### src/rtl/vram_pixel_writer_if.sv
// Draw-command and framebuffer RAM bus for vram_pixel_writer.
// The slave modport is the writer's view; the master modport is the command source plus the RAM.
interface vram_pixel_writer_if;
  logic        cmd_valid;
  logic        cmd_ready;
  logic [7:0]  px_x;
  logic [7:0]  px_y;
  logic [5:0]  px_color;
  logic [15:0] mem_addr;
  logic [15:0] mem_rdata;
  logic [15:0] mem_wdata;
  logic        mem_we;

  modport slave (
    input  cmd_valid, px_x, px_y, px_color, mem_rdata,
    output cmd_ready, mem_addr, mem_wdata, mem_we
  );

  modport master (
    output cmd_valid, px_x, px_y, px_color, mem_rdata,
    input  cmd_ready, mem_addr, mem_wdata, mem_we
  );
endinterface

### src/rtl/vram_pixel_writer.sv
// Packs single-pixel draw commands into two-pixel framebuffer words by read-modify-write.
// Defining VRAM_WRITER_FILL_EN adds a whole-framebuffer fill with a fill_done pulse.
module vram_pixel_writer #(
  parameter int unsigned MEM_WIDTH       = 32,
  parameter int unsigned MEM_HEIGHT      = 24,
  parameter int unsigned MEM_ADDR_OFFSET = 0
) (
  input  logic                  clock,
  input  logic                  clear,
  vram_pixel_writer_if.slave    bus,
  output logic                  busy,
  output logic                  err
`ifdef VRAM_WRITER_FILL_EN
  ,
  input  logic                  fill_start,
  input  logic [5:0]            fill_color,
  output logic                  fill_done
`endif
);

`ifdef VRAM_WRITER_FILL_EN
  localparam int unsigned FILL_WORDS = MEM_WIDTH * MEM_HEIGHT;
`endif

  typedef enum logic [2:0] {
    IDLE,
    RD,
    MG,
    WR
`ifdef VRAM_WRITER_FILL_EN
    ,
    FILL
`endif
  } state_t;

  state_t      state;
  logic        hi_sel;
  logic [5:0]  color_q;
  logic [15:0] word_addr;
  logic        out_of_range;
  logic        accept;
`ifdef VRAM_WRITER_FILL_EN
  logic [31:0] fill_cnt;
  logic [15:0] fill_word;
`endif

  always_comb begin
    word_addr    = 16'(MEM_ADDR_OFFSET + 32'(bus.px_y) * MEM_WIDTH + 32'(bus.px_x >> 1));
    out_of_range = (32'(bus.px_x) >= 2 * MEM_WIDTH) || (32'(bus.px_y) >= MEM_HEIGHT);
  end

`ifdef VRAM_WRITER_FILL_EN
  assign bus.cmd_ready = (state == IDLE) && !clear && !fill_start;
`else
  assign bus.cmd_ready = (state == IDLE) && !clear;
`endif
  assign accept = bus.cmd_valid && bus.cmd_ready;
  assign busy   = (state != IDLE);

  always_ff @(posedge clock) begin
    if (clear) begin
      state         <= IDLE;
      bus.mem_addr  <= 16'(MEM_ADDR_OFFSET);
      bus.mem_wdata <= '0;
      bus.mem_we    <= 1'b0;
      err           <= 1'b0;
      hi_sel        <= 1'b0;
      color_q       <= '0;
`ifdef VRAM_WRITER_FILL_EN
      fill_cnt      <= '0;
      fill_word     <= '0;
      fill_done     <= 1'b0;
`endif
    end else begin
`ifdef VRAM_WRITER_FILL_EN
      fill_done <= 1'b0;
`endif
      case (state)
        IDLE: begin
          bus.mem_we <= 1'b0;
`ifdef VRAM_WRITER_FILL_EN
          if (fill_start) begin
            fill_word     <= {2'b00, fill_color, 2'b00, fill_color};
            bus.mem_wdata <= {2'b00, fill_color, 2'b00, fill_color};
            bus.mem_addr  <= 16'(MEM_ADDR_OFFSET);
            bus.mem_we    <= 1'b1;
            fill_cnt      <= 32'd1;
            state         <= FILL;
          end else
`endif
          if (accept) begin
            // Dropped commands only flag err; mem_addr keeps its last value.
            if (out_of_range) begin
              err <= 1'b1;
            end else begin
              hi_sel       <= ~bus.px_x[0];
              color_q      <= bus.px_color;
              bus.mem_addr <= word_addr;
              state        <= RD;
            end
          end
        end
        RD: state <= MG;
        MG: begin
          bus.mem_wdata <= hi_sel ? {2'b00, color_q, bus.mem_rdata[7:0]}
                                  : {bus.mem_rdata[15:8], 2'b00, color_q};
          bus.mem_we    <= 1'b1;
          state         <= WR;
        end
        WR: begin
          bus.mem_we <= 1'b0;
          state      <= IDLE;
        end
`ifdef VRAM_WRITER_FILL_EN
        FILL: begin
          if (fill_cnt == FILL_WORDS) begin
            bus.mem_we <= 1'b0;
            fill_done  <= 1'b1;
            state      <= IDLE;
          end else begin
            bus.mem_addr  <= bus.mem_addr + 16'd1;
            bus.mem_wdata <= fill_word;
            fill_cnt      <= fill_cnt + 32'd1;
          end
        end
`endif
        default: begin
          bus.mem_we <= 1'b0;
          state      <= IDLE;
        end
      endcase
    end
  end

endmodule

### src/flat_wrapper.sv
// flat-port wrapper written by rule: the top's interface ports become plain ports
module vram_pixel_writer_flat 
#(
  parameter int unsigned MEM_WIDTH       = 32,
  parameter int unsigned MEM_HEIGHT      = 24,
  parameter int unsigned MEM_ADDR_OFFSET = 0
)
  (clock, clear, busy, err, bus_cmd_valid, bus_px_x, bus_px_y, bus_px_color, bus_mem_rdata, bus_cmd_ready, bus_mem_addr, bus_mem_wdata, bus_mem_we);
  vram_pixel_writer_if bus_i ();
  input  logic clock;
  input  logic clear;
  output logic busy;
  output logic err;
  input wire logic [$bits(bus_i.cmd_valid)-1:0] bus_cmd_valid;
  input wire logic [$bits(bus_i.px_x)-1:0] bus_px_x;
  input wire logic [$bits(bus_i.px_y)-1:0] bus_px_y;
  input wire logic [$bits(bus_i.px_color)-1:0] bus_px_color;
  input wire logic [$bits(bus_i.mem_rdata)-1:0] bus_mem_rdata;
  output wire logic [$bits(bus_i.cmd_ready)-1:0] bus_cmd_ready;
  output wire logic [$bits(bus_i.mem_addr)-1:0] bus_mem_addr;
  output wire logic [$bits(bus_i.mem_wdata)-1:0] bus_mem_wdata;
  output wire logic [$bits(bus_i.mem_we)-1:0] bus_mem_we;
  assign bus_i.cmd_valid = bus_cmd_valid;
  assign bus_i.px_x = bus_px_x;
  assign bus_i.px_y = bus_px_y;
  assign bus_i.px_color = bus_px_color;
  assign bus_i.mem_rdata = bus_mem_rdata;
  assign bus_cmd_ready = bus_i.cmd_ready;
  assign bus_mem_addr = bus_i.mem_addr;
  assign bus_mem_wdata = bus_i.mem_wdata;
  assign bus_mem_we = bus_i.mem_we;
  vram_pixel_writer #(.MEM_WIDTH(MEM_WIDTH), .MEM_HEIGHT(MEM_HEIGHT), .MEM_ADDR_OFFSET(MEM_ADDR_OFFSET)) u_core (.clock(clock), .clear(clear), .bus(bus_i), .busy(busy), .err(err));
endmodule
### config.mk
export PLATFORM = ihp-sg13g2
export DESIGN_NAME = vram_pixel_writer_flat
export DESIGN_NICKNAME = d
export VERILOG_FILES = /design/src/rtl/vram_pixel_writer_if.sv /design/src/rtl/vram_pixel_writer.sv /design/src/flat_wrapper.sv
export SDC_FILE = /design/constraint.sdc
export NUM_CORES = 1
export LEC_CHECK = 0
export BUFFER_PORTS_ARGS = -buffer_cell sg13g2_buf_4
export CAP_MARGIN = 10
export CORE_ASPECT_RATIO = 0.6
export CORE_UTILIZATION = 40
export CTS_CLUSTER_DIAMETER = 200
export DETAILED_ROUTE_END_ITERATION = 8
export GPL_ROUTABILITY_DRIVEN = 0
export PLACE_DENSITY = 0.71
export SLEW_MARGIN = 25
export SYNTH_ARGS = -nofsm -noshare
export SYNTH_HDL_FRONTEND = slang
export SYNTH_SLANG_ARGS = --single-unit
### constraint.sdc
create_clock -name clock -period 0.9 [get_ports clock]
set_clock_uncertainty 0.05 [all_clocks]
set_input_delay 0.135 -clock clock [delete_from_list [all_inputs] [get_ports clock]]
set_output_delay 0.135 -clock clock [all_outputs]
set_load 0.01 [all_outputs]
### ihp-sg13g2_excerpts/config.mk
# Some lines of ihp-sg13g2/config.mk
# The design's config.mk overrides what is set with ?=.
export DONT_USE_CELLS += \
sg13g2_lgcp_1 \
sg13g2_sighold \
sg13g2_slgcp_1 \
sg13g2_dfrbp_2
export IO_PLACER_V ?= Metal2
export IO_PLACER_H ?= Metal3
export MIN_ROUTING_LAYER    ?= Metal2
export MAX_ROUTING_LAYER    ?= Metal5
### ihp-sg13g2_excerpts/tech.lef
# Some lines of ihp-sg13g2/lef/sg13g2_tech.lef
LAYER Metal1
  TYPE ROUTING ;
  DIRECTION HORIZONTAL ;
  PITCH 0.42 ;
  WIDTH 0.16 ;
END Metal1
LAYER Metal2
  TYPE ROUTING ;
  DIRECTION VERTICAL ;
  PITCH 0.48 ;
  WIDTH 0.20 ;
END Metal2
LAYER Metal3
  TYPE ROUTING ;
  DIRECTION HORIZONTAL ;
  PITCH 0.42 ;
  WIDTH 0.20 ;
END Metal3
LAYER Metal4
  TYPE ROUTING ;
  DIRECTION VERTICAL ;
  PITCH 0.48 ;
  WIDTH 0.20 ;
END Metal4
LAYER Metal5
  TYPE ROUTING ;
  DIRECTION HORIZONTAL ;
  PITCH 0.42 ;
  WIDTH 0.20 ;
END Metal5
# Some lines of ihp-sg13g2/lef/sg13g2_stdcell.lef
SITE CoreSite
  CLASS CORE ;
  SIZE 0.48 BY 3.78 ;
END CoreSite
### ihp-sg13g2_excerpts/setRC.tcl
# Some lines of ihp-sg13g2/setRC.tcl
# kohm/um and pF/um, for estimates until the routed wires are extracted.
set_layer_rc -layer Metal2 -resistance 2.53519E-03 -capacitance 1.69121E-04
set_layer_rc -layer Metal3 -resistance 1.54329E-03 -capacitance 1.82832E-04
set_layer_rc -layer Metal4 -resistance 6.31424E-04 -capacitance 1.66454E-04
set_layer_rc -layer Metal5 -resistance 6.84051E-04 -capacitance 8.57431E-05
set_wire_rc -signal -resistance 2.07259E-03 -capacitance 1.73072E-04
set_wire_rc -clock -resistance 2.48603E-03 -capacitance 1.44812E-04
### ihp-sg13g2_excerpts/cells.lib
/* An excerpt, not the whole library; the values are those that the flow read. It holds, for a
   selection of cell families, the type with the most total area after synthesis. Some cells of the
   worst setup path after layout are included. Some of that path's arcs have their delay table, with
   only the index points near the path's slews and loads. The other tables are samples, cut to their
   first index points. Other cells, attributes and tables are omitted. */
/* ihp-sg13g2/lib/sg13g2_stdcell_typ_1p20V_25C.lib */
library (sg13g2_stdcell_typ_1p20V_25C) {
  delay_model : table_lookup;
  capacitive_load_unit (1,pf);
  leakage_power_unit : "1pW";
  time_unit : "1ns";
  voltage_unit : "1V";
  nom_temperature : 25;
  nom_voltage : 1.2;
  operating_conditions (sg13g2_stdcell_typ_1p20V_25C) {
    process : 1;
    temperature : 25;
    voltage : 1.2;
  }
  lu_table_template (TIMING_DELAY_7x7ds1) {
    variable_1 : input_net_transition;
    variable_2 : total_output_net_capacitance;
  }
  power_lut_template (passive_POWER_7x1ds1) {
    variable_1 : input_transition_time;
  }
  cell (sg13g2_and2_1) {
    area : 9.072;
    pin (X) {
      direction : "output";
      function : "(A*B)";
      timing () {
        related_pin : "A";
        timing_sense : positive_unate;
        timing_type : combinational;
        cell_rise (TIMING_DELAY_7x7ds1) {
          index_1 ("0.0186, 0.0966");
          index_2 ("0.001, 0.0234");
          values ( \
            "0.0662975, 0.135082", \
            "0.0984872, 0.168245" \
          );
        }
      }
    }
    pin (A) {
      direction : "input";
      capacitance : 0.00254256;
    }
    pin (B) {
      direction : "input";
      capacitance : 0.00253612;
    }
  }
  cell (sg13g2_and4_2) {
    area : 16.3296;
    pin (X) {
      direction : "output";
      function : "(A*B*C*D)";
      timing () {
        related_pin : "A";
        timing_sense : positive_unate;
        timing_type : combinational;
        cell_rise (TIMING_DELAY_7x7ds1) {
          index_1 ("0.0966, 0.174");
          index_2 ("0.001, 0.0468, 0.078");
          values ( \
            "0.174226, 0.273951, 0.321487", \
            "0.202519, 0.303009, 0.350588" \
          );
        }
      }
    }
    pin (A) {
      direction : "input";
      capacitance : 0.00237367;
    }
    pin (B) {
      direction : "input";
      capacitance : 0.00249258;
    }
    pin (C) {
      direction : "input";
      capacitance : 0.00249039;
    }
    pin (D) {
      direction : "input";
      capacitance : 0.0024971;
    }
  }
  cell (sg13g2_buf_16) {
    area : 45.36;
    pin (X) {
      direction : "output";
      function : "A";
      timing () {
        related_pin : "A";
        timing_sense : positive_unate;
        timing_type : combinational;
        cell_rise (TIMING_DELAY_7x7ds1) {
          index_1 ("0.0186, 0.0966");
          index_2 ("0.001, 0.3744, 0.624");
          values ( \
            "0.0559696, 0.129942, 0.174003", \
            "0.09361, 0.168776, 0.212744" \
          );
        }
      }
    }
    pin (A) {
      direction : "input";
      capacitance : 0.0170499;
    }
  }
  cell (sg13g2_buf_8) {
    area : 23.5872;
    pin (X) {
      direction : "output";
      function : "A";
      timing () {
        related_pin : "A";
        timing_sense : positive_unate;
        timing_type : combinational;
        cell_rise (TIMING_DELAY_7x7ds1) {
          index_1 ("0.0186, 0.0966");
          index_2 ("0.001, 0.1872");
          values ( \
            "0.0558704, 0.128711", \
            "0.0936785, 0.167695" \
          );
        }
      }
    }
    pin (A) {
      direction : "input";
      capacitance : 0.00856578;
    }
  }
  cell (sg13g2_dfrbpq_1) {
    area : 48.9888;
    cell_leakage_power : 510.516;
    pin (Q) {
      direction : "output";
      function : "IQ";
    }
    pin (CLK) {
      direction : "input";
      capacitance : 0.00276968;
      internal_power () {
        rise_power (passive_POWER_7x1ds1) {
          index_1 ("0.0186, 0.0966");
          values ( \
            "0.0110468, 0.0106605" \
          );
        }
      }
    }
    pin (D) {
      direction : "input";
      capacitance : 0.00141962;
    }
    pin (RESET_B) {
      direction : "input";
      capacitance : 0.00508666;
    }
    ff (IQ,IQN) {
      clear : "RESET_B'";
      clocked_on : "CLK";
      next_state : "D";
    }
  }
  cell (sg13g2_dfrbpq_2) {
    area : 50.8032;
    pin (Q) {
      direction : "output";
      function : "IQ";
      timing () {
        related_pin : "CLK";
        timing_sense : non_unate;
        timing_type : rising_edge;
        cell_fall (TIMING_DELAY_7x7ds1) {
          index_1 ("0.0186, 0.0966, 0.174");
          index_2 ("0.001, 0.0468");
          values ( \
            "0.166796, 0.229169", \
            "0.204373, 0.266674", \
            "0.229688, 0.291984" \
          );
        }
      }
    }
    pin (CLK) {
      direction : "input";
      capacitance : 0.00277906;
    }
    pin (D) {
      direction : "input";
      capacitance : 0.00142328;
    }
    pin (RESET_B) {
      direction : "input";
      capacitance : 0.00513072;
    }
    ff (IQ,IQN) {
      clear : "RESET_B'";
      clocked_on : "CLK";
      next_state : "D";
    }
  }
  cell (sg13g2_mux2_1) {
    area : 18.144;
    cell_leakage_power : 246.339;
    pin (X) {
      direction : "output";
      function : "(!S*A0)+(S*A1)";
    }
    pin (A0) {
      direction : "input";
      capacitance : 0.00278055;
    }
    pin (A1) {
      direction : "input";
      capacitance : 0.00288461;
    }
    pin (S) {
      direction : "input";
      capacitance : 0.00505031;
    }
  }
  cell (sg13g2_nand2_1) {
    area : 7.2576;
    cell_leakage_power : 81.2456;
    pin (Y) {
      direction : "output";
      function : "!(A*B)";
    }
    pin (A) {
      direction : "input";
      capacitance : 0.00288593;
    }
    pin (B) {
      direction : "input";
      capacitance : 0.00297812;
    }
  }
  cell (sg13g2_nor3_2) {
    area : 16.3296;
    pin (Y) {
      direction : "output";
      function : "!(A+B+C)";
      timing () {
        related_pin : "B";
        timing_sense : negative_unate;
        timing_type : combinational;
        cell_rise (TIMING_DELAY_7x7ds1) {
          index_1 ("0.0186, 0.0966, 0.174");
          index_2 ("0.001, 0.0468, 0.078");
          values ( \
            "0.0646975, 0.269395, 0.406645", \
            "0.0892436, 0.298488, 0.43628", \
            "0.103805, 0.324675, 0.46273" \
          );
        }
        cell_fall (TIMING_DELAY_7x7ds1) {
          index_1 ("0.0186, 0.0966, 0.174");
          index_2 ("0.001, 0.0468");
          values ( \
            "0.0259962, 0.0790378", \
            "0.0530125, 0.125909", \
            "0.0680966, 0.161696" \
          );
        }
      }
    }
    pin (A) {
      direction : "input";
      capacitance : 0.00575969;
    }
    pin (B) {
      direction : "input";
      capacitance : 0.0057518;
    }
    pin (C) {
      direction : "input";
      capacitance : 0.00557185;
    }
  }
}
# == Word-level counts from Yosys, hierarchy flattened ==
# Index checks and enable logic that the tools add are counted.
# totals
regBits,44
out_inout_bits,36
wordCells,30
# classes
add_sub_neg,1
magnitude_cmp,2
eq_ne,4
mux,5
bitwise,2
reduce_logical,9
# op_table
operator,n
$mux W16,1
$add A13 B7 Y14,1
$pmux W3 S3,1
$ge A8 B5 Y1 const B,1
$ge A8 B7 Y1 const B,1
$mux W3,2
$reduce_and A3 Y1,2
$eq A3 B1 Y1 const B,1
$eq A3 B2 Y1 const B,1
$logic_not A3 Y1,1
$reduce_bool A3 Y1,1
$logic_and A1 B1 Y1,2
$ne A2 B1 Y1 const B,1
$ne A2 B2 Y1 const B,1
$not A1 Y1,2
$pmux W1 S2,1
$reduce_and A2 Y1,1
$logic_not A1 Y1,1
$logic_or A1 B1 Y1,1

# == Logic depth before layout (Yosys ltp) ==
# logic_depth
depth_word,5
mapped_depth,7

# == Worst setup path before layout ==
# Ideal clock, no wire load.
# synth_timing
path_type,reg2reg
startpoint,reg u_core.state[1]
endpoint,reg u_core.bus.mem_addr[8] (netlist name)
setup_ps,122
t_arrival_ps,834
slack_ps,-106
path_stages_with_launch,7
path_buffers,2
period_less_slack_ps,1006
cell_sequence,dfrbpq_1 -> nor3_2 -> and4_1 -> buf_8 -> buf_16 -> o21ai_1 -> a21oi_2
# synth_via
elab_chain_len,4
# synth_lines
element,line_no,source
"start, declared",vram_pixel_writer.sv:36,state_t state;
"start signal, assigned",vram_pixel_writer.sv:62,state <= IDLE;
"start signal, assigned",vram_pixel_writer.sv:99,state <= RD;
"start signal, assigned",vram_pixel_writer.sv:103,RD: state <= MG;
$logic_not A3 Y1,vram_pixel_writer.sv:55,assign bus.cmd_ready = (state == IDLE) && !clear;
$logic_and A1 B1 Y1,vram_pixel_writer.sv:55,
net bus_cmd_ready,flat_wrapper.sv:19,output wire logic [$bits(bus_i.cmd_ready)-1:0] bus_cmd_ready;
$logic_and A1 B1 Y1,vram_pixel_writer.sv:57,assign accept = bus.cmd_valid && bus.cmd_ready;
$reduce_and A3 Y1 (no line),-,
# The timed path passes the listed nets, and every way through them passes these cells.
# A chain may end at the register's enable or synchronous reset.

# == Worst setup path in the final report ==
# layout_timing
startpoint,reg u_core.state[0]
endpoint,reg u_core.hi_sel
# layout_via
elab_chain_len,4
# layout_lines
element,line_no,source
$logic_not A3 Y1 (*),"vram_pixel_writer.sv:55, vram_pixel_writer.sv:78",
$logic_and A1 B1 Y1,vram_pixel_writer.sv:55,
$logic_and A1 B1 Y1,vram_pixel_writer.sv:57,
$reduce_and A3 Y1 (no line) (*),-,
"end signal, assigned",vram_pixel_writer.sv:96,hi_sel <= ~bus.px_x[0];
"end, declared",vram_pixel_writer.sv:37,logic hi_sel;
# Every way passes the cells marked *; elsewhere a longest branch is shown, timed or not.

# == Use of the excerpt's cells after synthesis ==
# synth_cell_usage
lib_cell,n,total_area_um2
dfrbpq_1,41,2008.5
mux2_1,12,217.7
nand2_1,30,217.7
buf_16,2,90.7
nor3_2,3,49.0
buf_8,2,47.2
and2_1,5,45.4
other types (23),108,974.3
all cells,203,3650.5

# == Cell delays on the worst setup path of the routed design ==
# With extracted wires. A load is pins plus wire; the timer also models wire resistance, so a delay can differ from the table's value at that load.
# layout_launch
path_type,reg2reg
launch_clk_at_ns,0.2242
# layout_arcs
lib_cell,arc,edges,wire_delay_in_ns,input_slew_ns,fanout,output_load_pF,arc_delay_ns,out_arrival_ns
dfrbpq_2,CLK -> Q,rise -> fall,0.0000,0.0429,2,0.0096,0.1902,0.4144
nor3_2,B -> Y,fall -> rise,0.0000,0.0286,3,0.0136,0.1243,0.5388
and4_2,A -> X,rise -> rise,0.0002,0.1170,3,0.0195,0.2220,0.7610
buf_8,A -> X,rise -> rise,0.0002,0.0728,4,0.0414,0.0978,0.8590
buf_16,A -> X,rise -> rise,0.0007,0.0349,8,0.0582,0.0747,0.9345
and2_1,A -> X,rise -> rise,0.0013,0.0282,1,0.0074,0.0898,1.0256
nor3_2,B -> Y,rise -> fall,0.0001,0.0420,1,0.0033,0.0371,1.0628
# layout_capture
t_arrival_ns,1.0628
required_time_ns,0.9614
slack_ns,-0.1014

==> results.py <==
metrics = {
    "outcome": {
        "violations": "setup timing",
        "outcome": "finished, violations left",
    },
    "drt": {
        "vias_per_cell": 4.74,
        "firstDrtPassIters": 3,
        "wl_metal4_um": 5,
        "wl_per_cell_um": 21.8,
        "wl_metal2_mm": 3.96,
        "drc": 0,
        "vias": 1738,
        "wl_metal3_mm": 4.05,
        "top_layer_used": "Metal4",
        "drt_iter0_drc": 54,
        "routed_wl_mm": 8.02,
        "ant_nets": 0,
    },
    "critical_path": {
        "cp_common_cell": "nor3_2",
        "worstPathMaxFanout": 8,
        "r2r_slack_ns": -0.10,
        "endpoint_kind": "flip-flop",
        "cp-start-kind": "flip-flop",
        "slowest_delay_ns": 0.22,
        "cp_cell_sequence": "nor3_2, and4_2, buf_8, buf_16, and2_1, nor3_2",
        "path_buf_inv": 2,
        "path_delay_family": "simple AND/OR/NAND/NOR gates",
        "critPathKind": "flip-flop to flip-flop",
        "crit_arrival_ns": 1.06,
        "crit_slowest_cell": "and4_2",
        "worstPathRequired_ns": 0.96,
    },
    "global_route": {
        "grt_antenna_before_repair": 0,
        "globalRouteTotalUtil_pct": 6.49,
        "grt_pass1_wl_mm": 12.3,
        "grt_overflow": 0,
        "grt_pass1_vias": 1875,
        "grt_max_degree": 9,
    },
    "logic_synthesis": {
        "synthCells": 203,
        "yosysUniqueCellTypes": 30,
        "syn_area_mm2": 0.00365,
        "yosysTopAreaCellShare_pct": 55.0,
        "yosysSeqAreaShare_pct": 55.0,
        "avgSynthCellArea_um2": 18.0,
        "yosys.area_share.simple_pct": 22.5,
        "synth-xor-area-share_pct": 1.59,
        "synth_comb_area_leader": "simple AND/OR/NAND/NOR gates",
        "yosys_warnings": 1,
        "ys_ff_latch": 41,
        "synth_mux_area_share_pct": 5.96,
        "synth_compound_area_share_pct": 7.80,
        "yosysTopAreaCell": "dfrbpq_1",
        "ys_top_cells_by_area": "dfrbpq_1 55%, nand2_1 6.0%, nor2_1 6.0%, mux2_1 6.0%, a21oi_1 5.2%",
    },
    "cells_and_area": {
        "stdcell_count": 367,
        "nNetsFinal": 403,
        "final_common_cell": "buf_4",
        "antenna_cells": 0,
        "fill_cells": 457,
        "final_cell_mix": "90 x buf_4, 41 x tiehi, 39 x dfrbpq_1, 29 x nor2_1, 28 x buf_1",
        "drive_gt1_share_pct": 34.9,
        "area_delta_synth_final_pct": 54.0,
    },
    "timing": {
        "fanout_violations": 0,
        "max_freq_mhz": 999,
        "grt_setup_unrepaired": "true",
        "finalHoldViolations": 0,
        "final-setup-viol-count": 36,
        "maxSlewHeadroom_pct": 92.3,
        "worst_pin_slew_ns": 0.194,
        "slew_violations": 0,
        "period_share_pct": 111,
        "min_period_ns": 1.00,
        "setup_tns_ns": -2.17,
        "hold_ws_ns": 0.0262,
        "layout_setup_ws_ns": -0.101,
    },
    "floorplan": {
        "io_pins": 77,
        "initial_core_util_pct": 41.4,
        "fp-row-count": 19,
        "die_x_um": 158,
        "coreArea_mm2": 0.00883,
        "nWellTaps": 0,
        "die-height_um": 109,
        "dieArea_mm2": 0.0173,
    },
    "clock_tree": {
        "clock-sinks": 41,
        "clkLatencyLatePin_ns": 0.23,
        "cts_root_buffer": "buf_4",
        "cts_inserted_buffers": 9,
        "h-tree-depth": 3,
        "cts.clk_slew.worst_paths_ns": 0.04,
        "cts_tree": "done",
        "cts.path.max_buffers": 2,
    },
    "placement": {
        "dp.cells": 338,
        "numPortBuffers": 74,
        "hpwl_mm": 6.53,
    },
    "power_and_ir_drop": {
        "cellPowerDensity_mw_per_mm2": 632,
        "irDropWorstVdd_uv": 7450,
        "p_leak_nw": 241,
    },
    "worst_hold_path": {
        "hold_path.class": "primary input to flip-flop",
    },
    "run": {
        "maxCapViolations": 0,
    },
}
[final cells by class]
class                   instances  area [um2]  share of cell area [%]
flip-flops and latches         41        2010                    35.8
repair buffers                122        1640                    29.2
multi-input cells             142        1470                    26.1
tie cells                      43         312                    5.55
clock buffers                   9         131                    2.32
clock inverters                 7        38.1                   0.678
inverters                       3        16.3                   0.291
[power breakdown]
part | total [mW] | internal, mW | switching (mW)
Clock | 0.811 | 0.390 | 0.421
Sequential | 2.48 | 2.47 | 0.00501
Combinational | 0.264 | 0.153 | 0.111
Total | 3.55 | 3.02 | 0.537
[flip-flops by register name, summed over array words and instances (netlist names)]
name / cells
u_core.hi_sel: 1
u_core.bus.mem_addr: 14
u_core.state: 2
u_core.err: 1
u_core.bus.mem_we: 1
u_core.bus.mem_wdata: 16
u_core.color_q: 6
[worst min-delay path, cell delays in order]
cell and delay (ns):
buf_4 0.06, nand2_2 0.03, a21oi_1 0.05
[per-stage QoR]
stage | util [%] | setup slack (ns) | cell area (um2) | total power [mW]
6_report | 63.7 | -0.101 | 5620 | 3.55
5_1_grt | 63.7 | -0.159 | 5620 | 3.69
4_1_cts | 61.4 | -0.131 | 5420 | 3.56
3_5_place_dp | 58.9 | -0.237 | 5200 | 2.75
3_3_place_gp | 58.9 | -0.211 | 5200 | 2.75
2_1_floorplan | - | -0.0698 | 4000 | 2.60
[repair_timing]
| action | CTS | global route |
|---|---|---|
| pin swaps | 8 | 10 |
| hold endpoints to repair | 0 | 7 |
| setup buffers | 3 | 4 |
| hold buffers | 0 | 7 |
| resized for setup | 5 | 13 |
| endpoints found under the setup margin | 37 | 41 |
[cells in the mapped netlist (all sizes together)]
| master | number |
|---|---|
| a21oi | 23 |
| a22oi | 1 |
| and2 | 5 |
| and4 | 1 |
| buf | 15 |
| dfrbpq | 41 |
| inv | 3 |
| mux2 | 12 |
| nand2 | 30 |
| nand2b | 2 |
| nand3 | 2 |
| nand3b | 3 |
| nand4 | 1 |
| nor2 | 32 |
| nor2b | 1 |
| nor3 | 17 |
| nor4 | 1 |
| o21ai | 6 |
| or2 | 1 |
| tiehi | 1 |
| tielo | 1 |
| xnor2 | 2 |
| xor2 | 2 |
[kinds of logic (layout without fill, tap and decap cells)]
group | count (synthesis) | in the layout
other | 2 | 43
AND/OR/NAND/NOR | 96 | 96
buffers and inverters | 18 | 141
AO/OA/AOI/OAI | 30 | 30
flip-flops | 41 | 41
multiplexers | 12 | 12
XOR/XNOR | 4 | 4
[final timing paths]
| path | startpoint | to | cells after the start |
|---|---|---|---|
| setup / recovery | u_core.state[0]$_SDFFE_PP0P_ | u_core.hi_sel$_SDFFE_PP0P_ | 6 |
| hold / removal | bus_px_color[1] | u_core.color_q[1]$_SDFFE_PP0P_ | 3 |
| setup reg to reg | u_core.state[0]$_SDFFE_PP0P_ | u_core.hi_sel$_SDFFE_PP0P_ | 6 |
| hold reg to reg | u_core.bus.mem_addr[12]$_SDFFE_PP0P_ | u_core.bus.mem_addr[12]$_SDFFE_PP0P_ | 1 |
[routing by layer]
metal	vias to the layer above	global-route usage (%)
Metal5	-	0
Metal4	0	0
Metal3	2	11.7
Metal2	747	14.4
Metal1	989	-
Power figures use the tool's default switching activity.
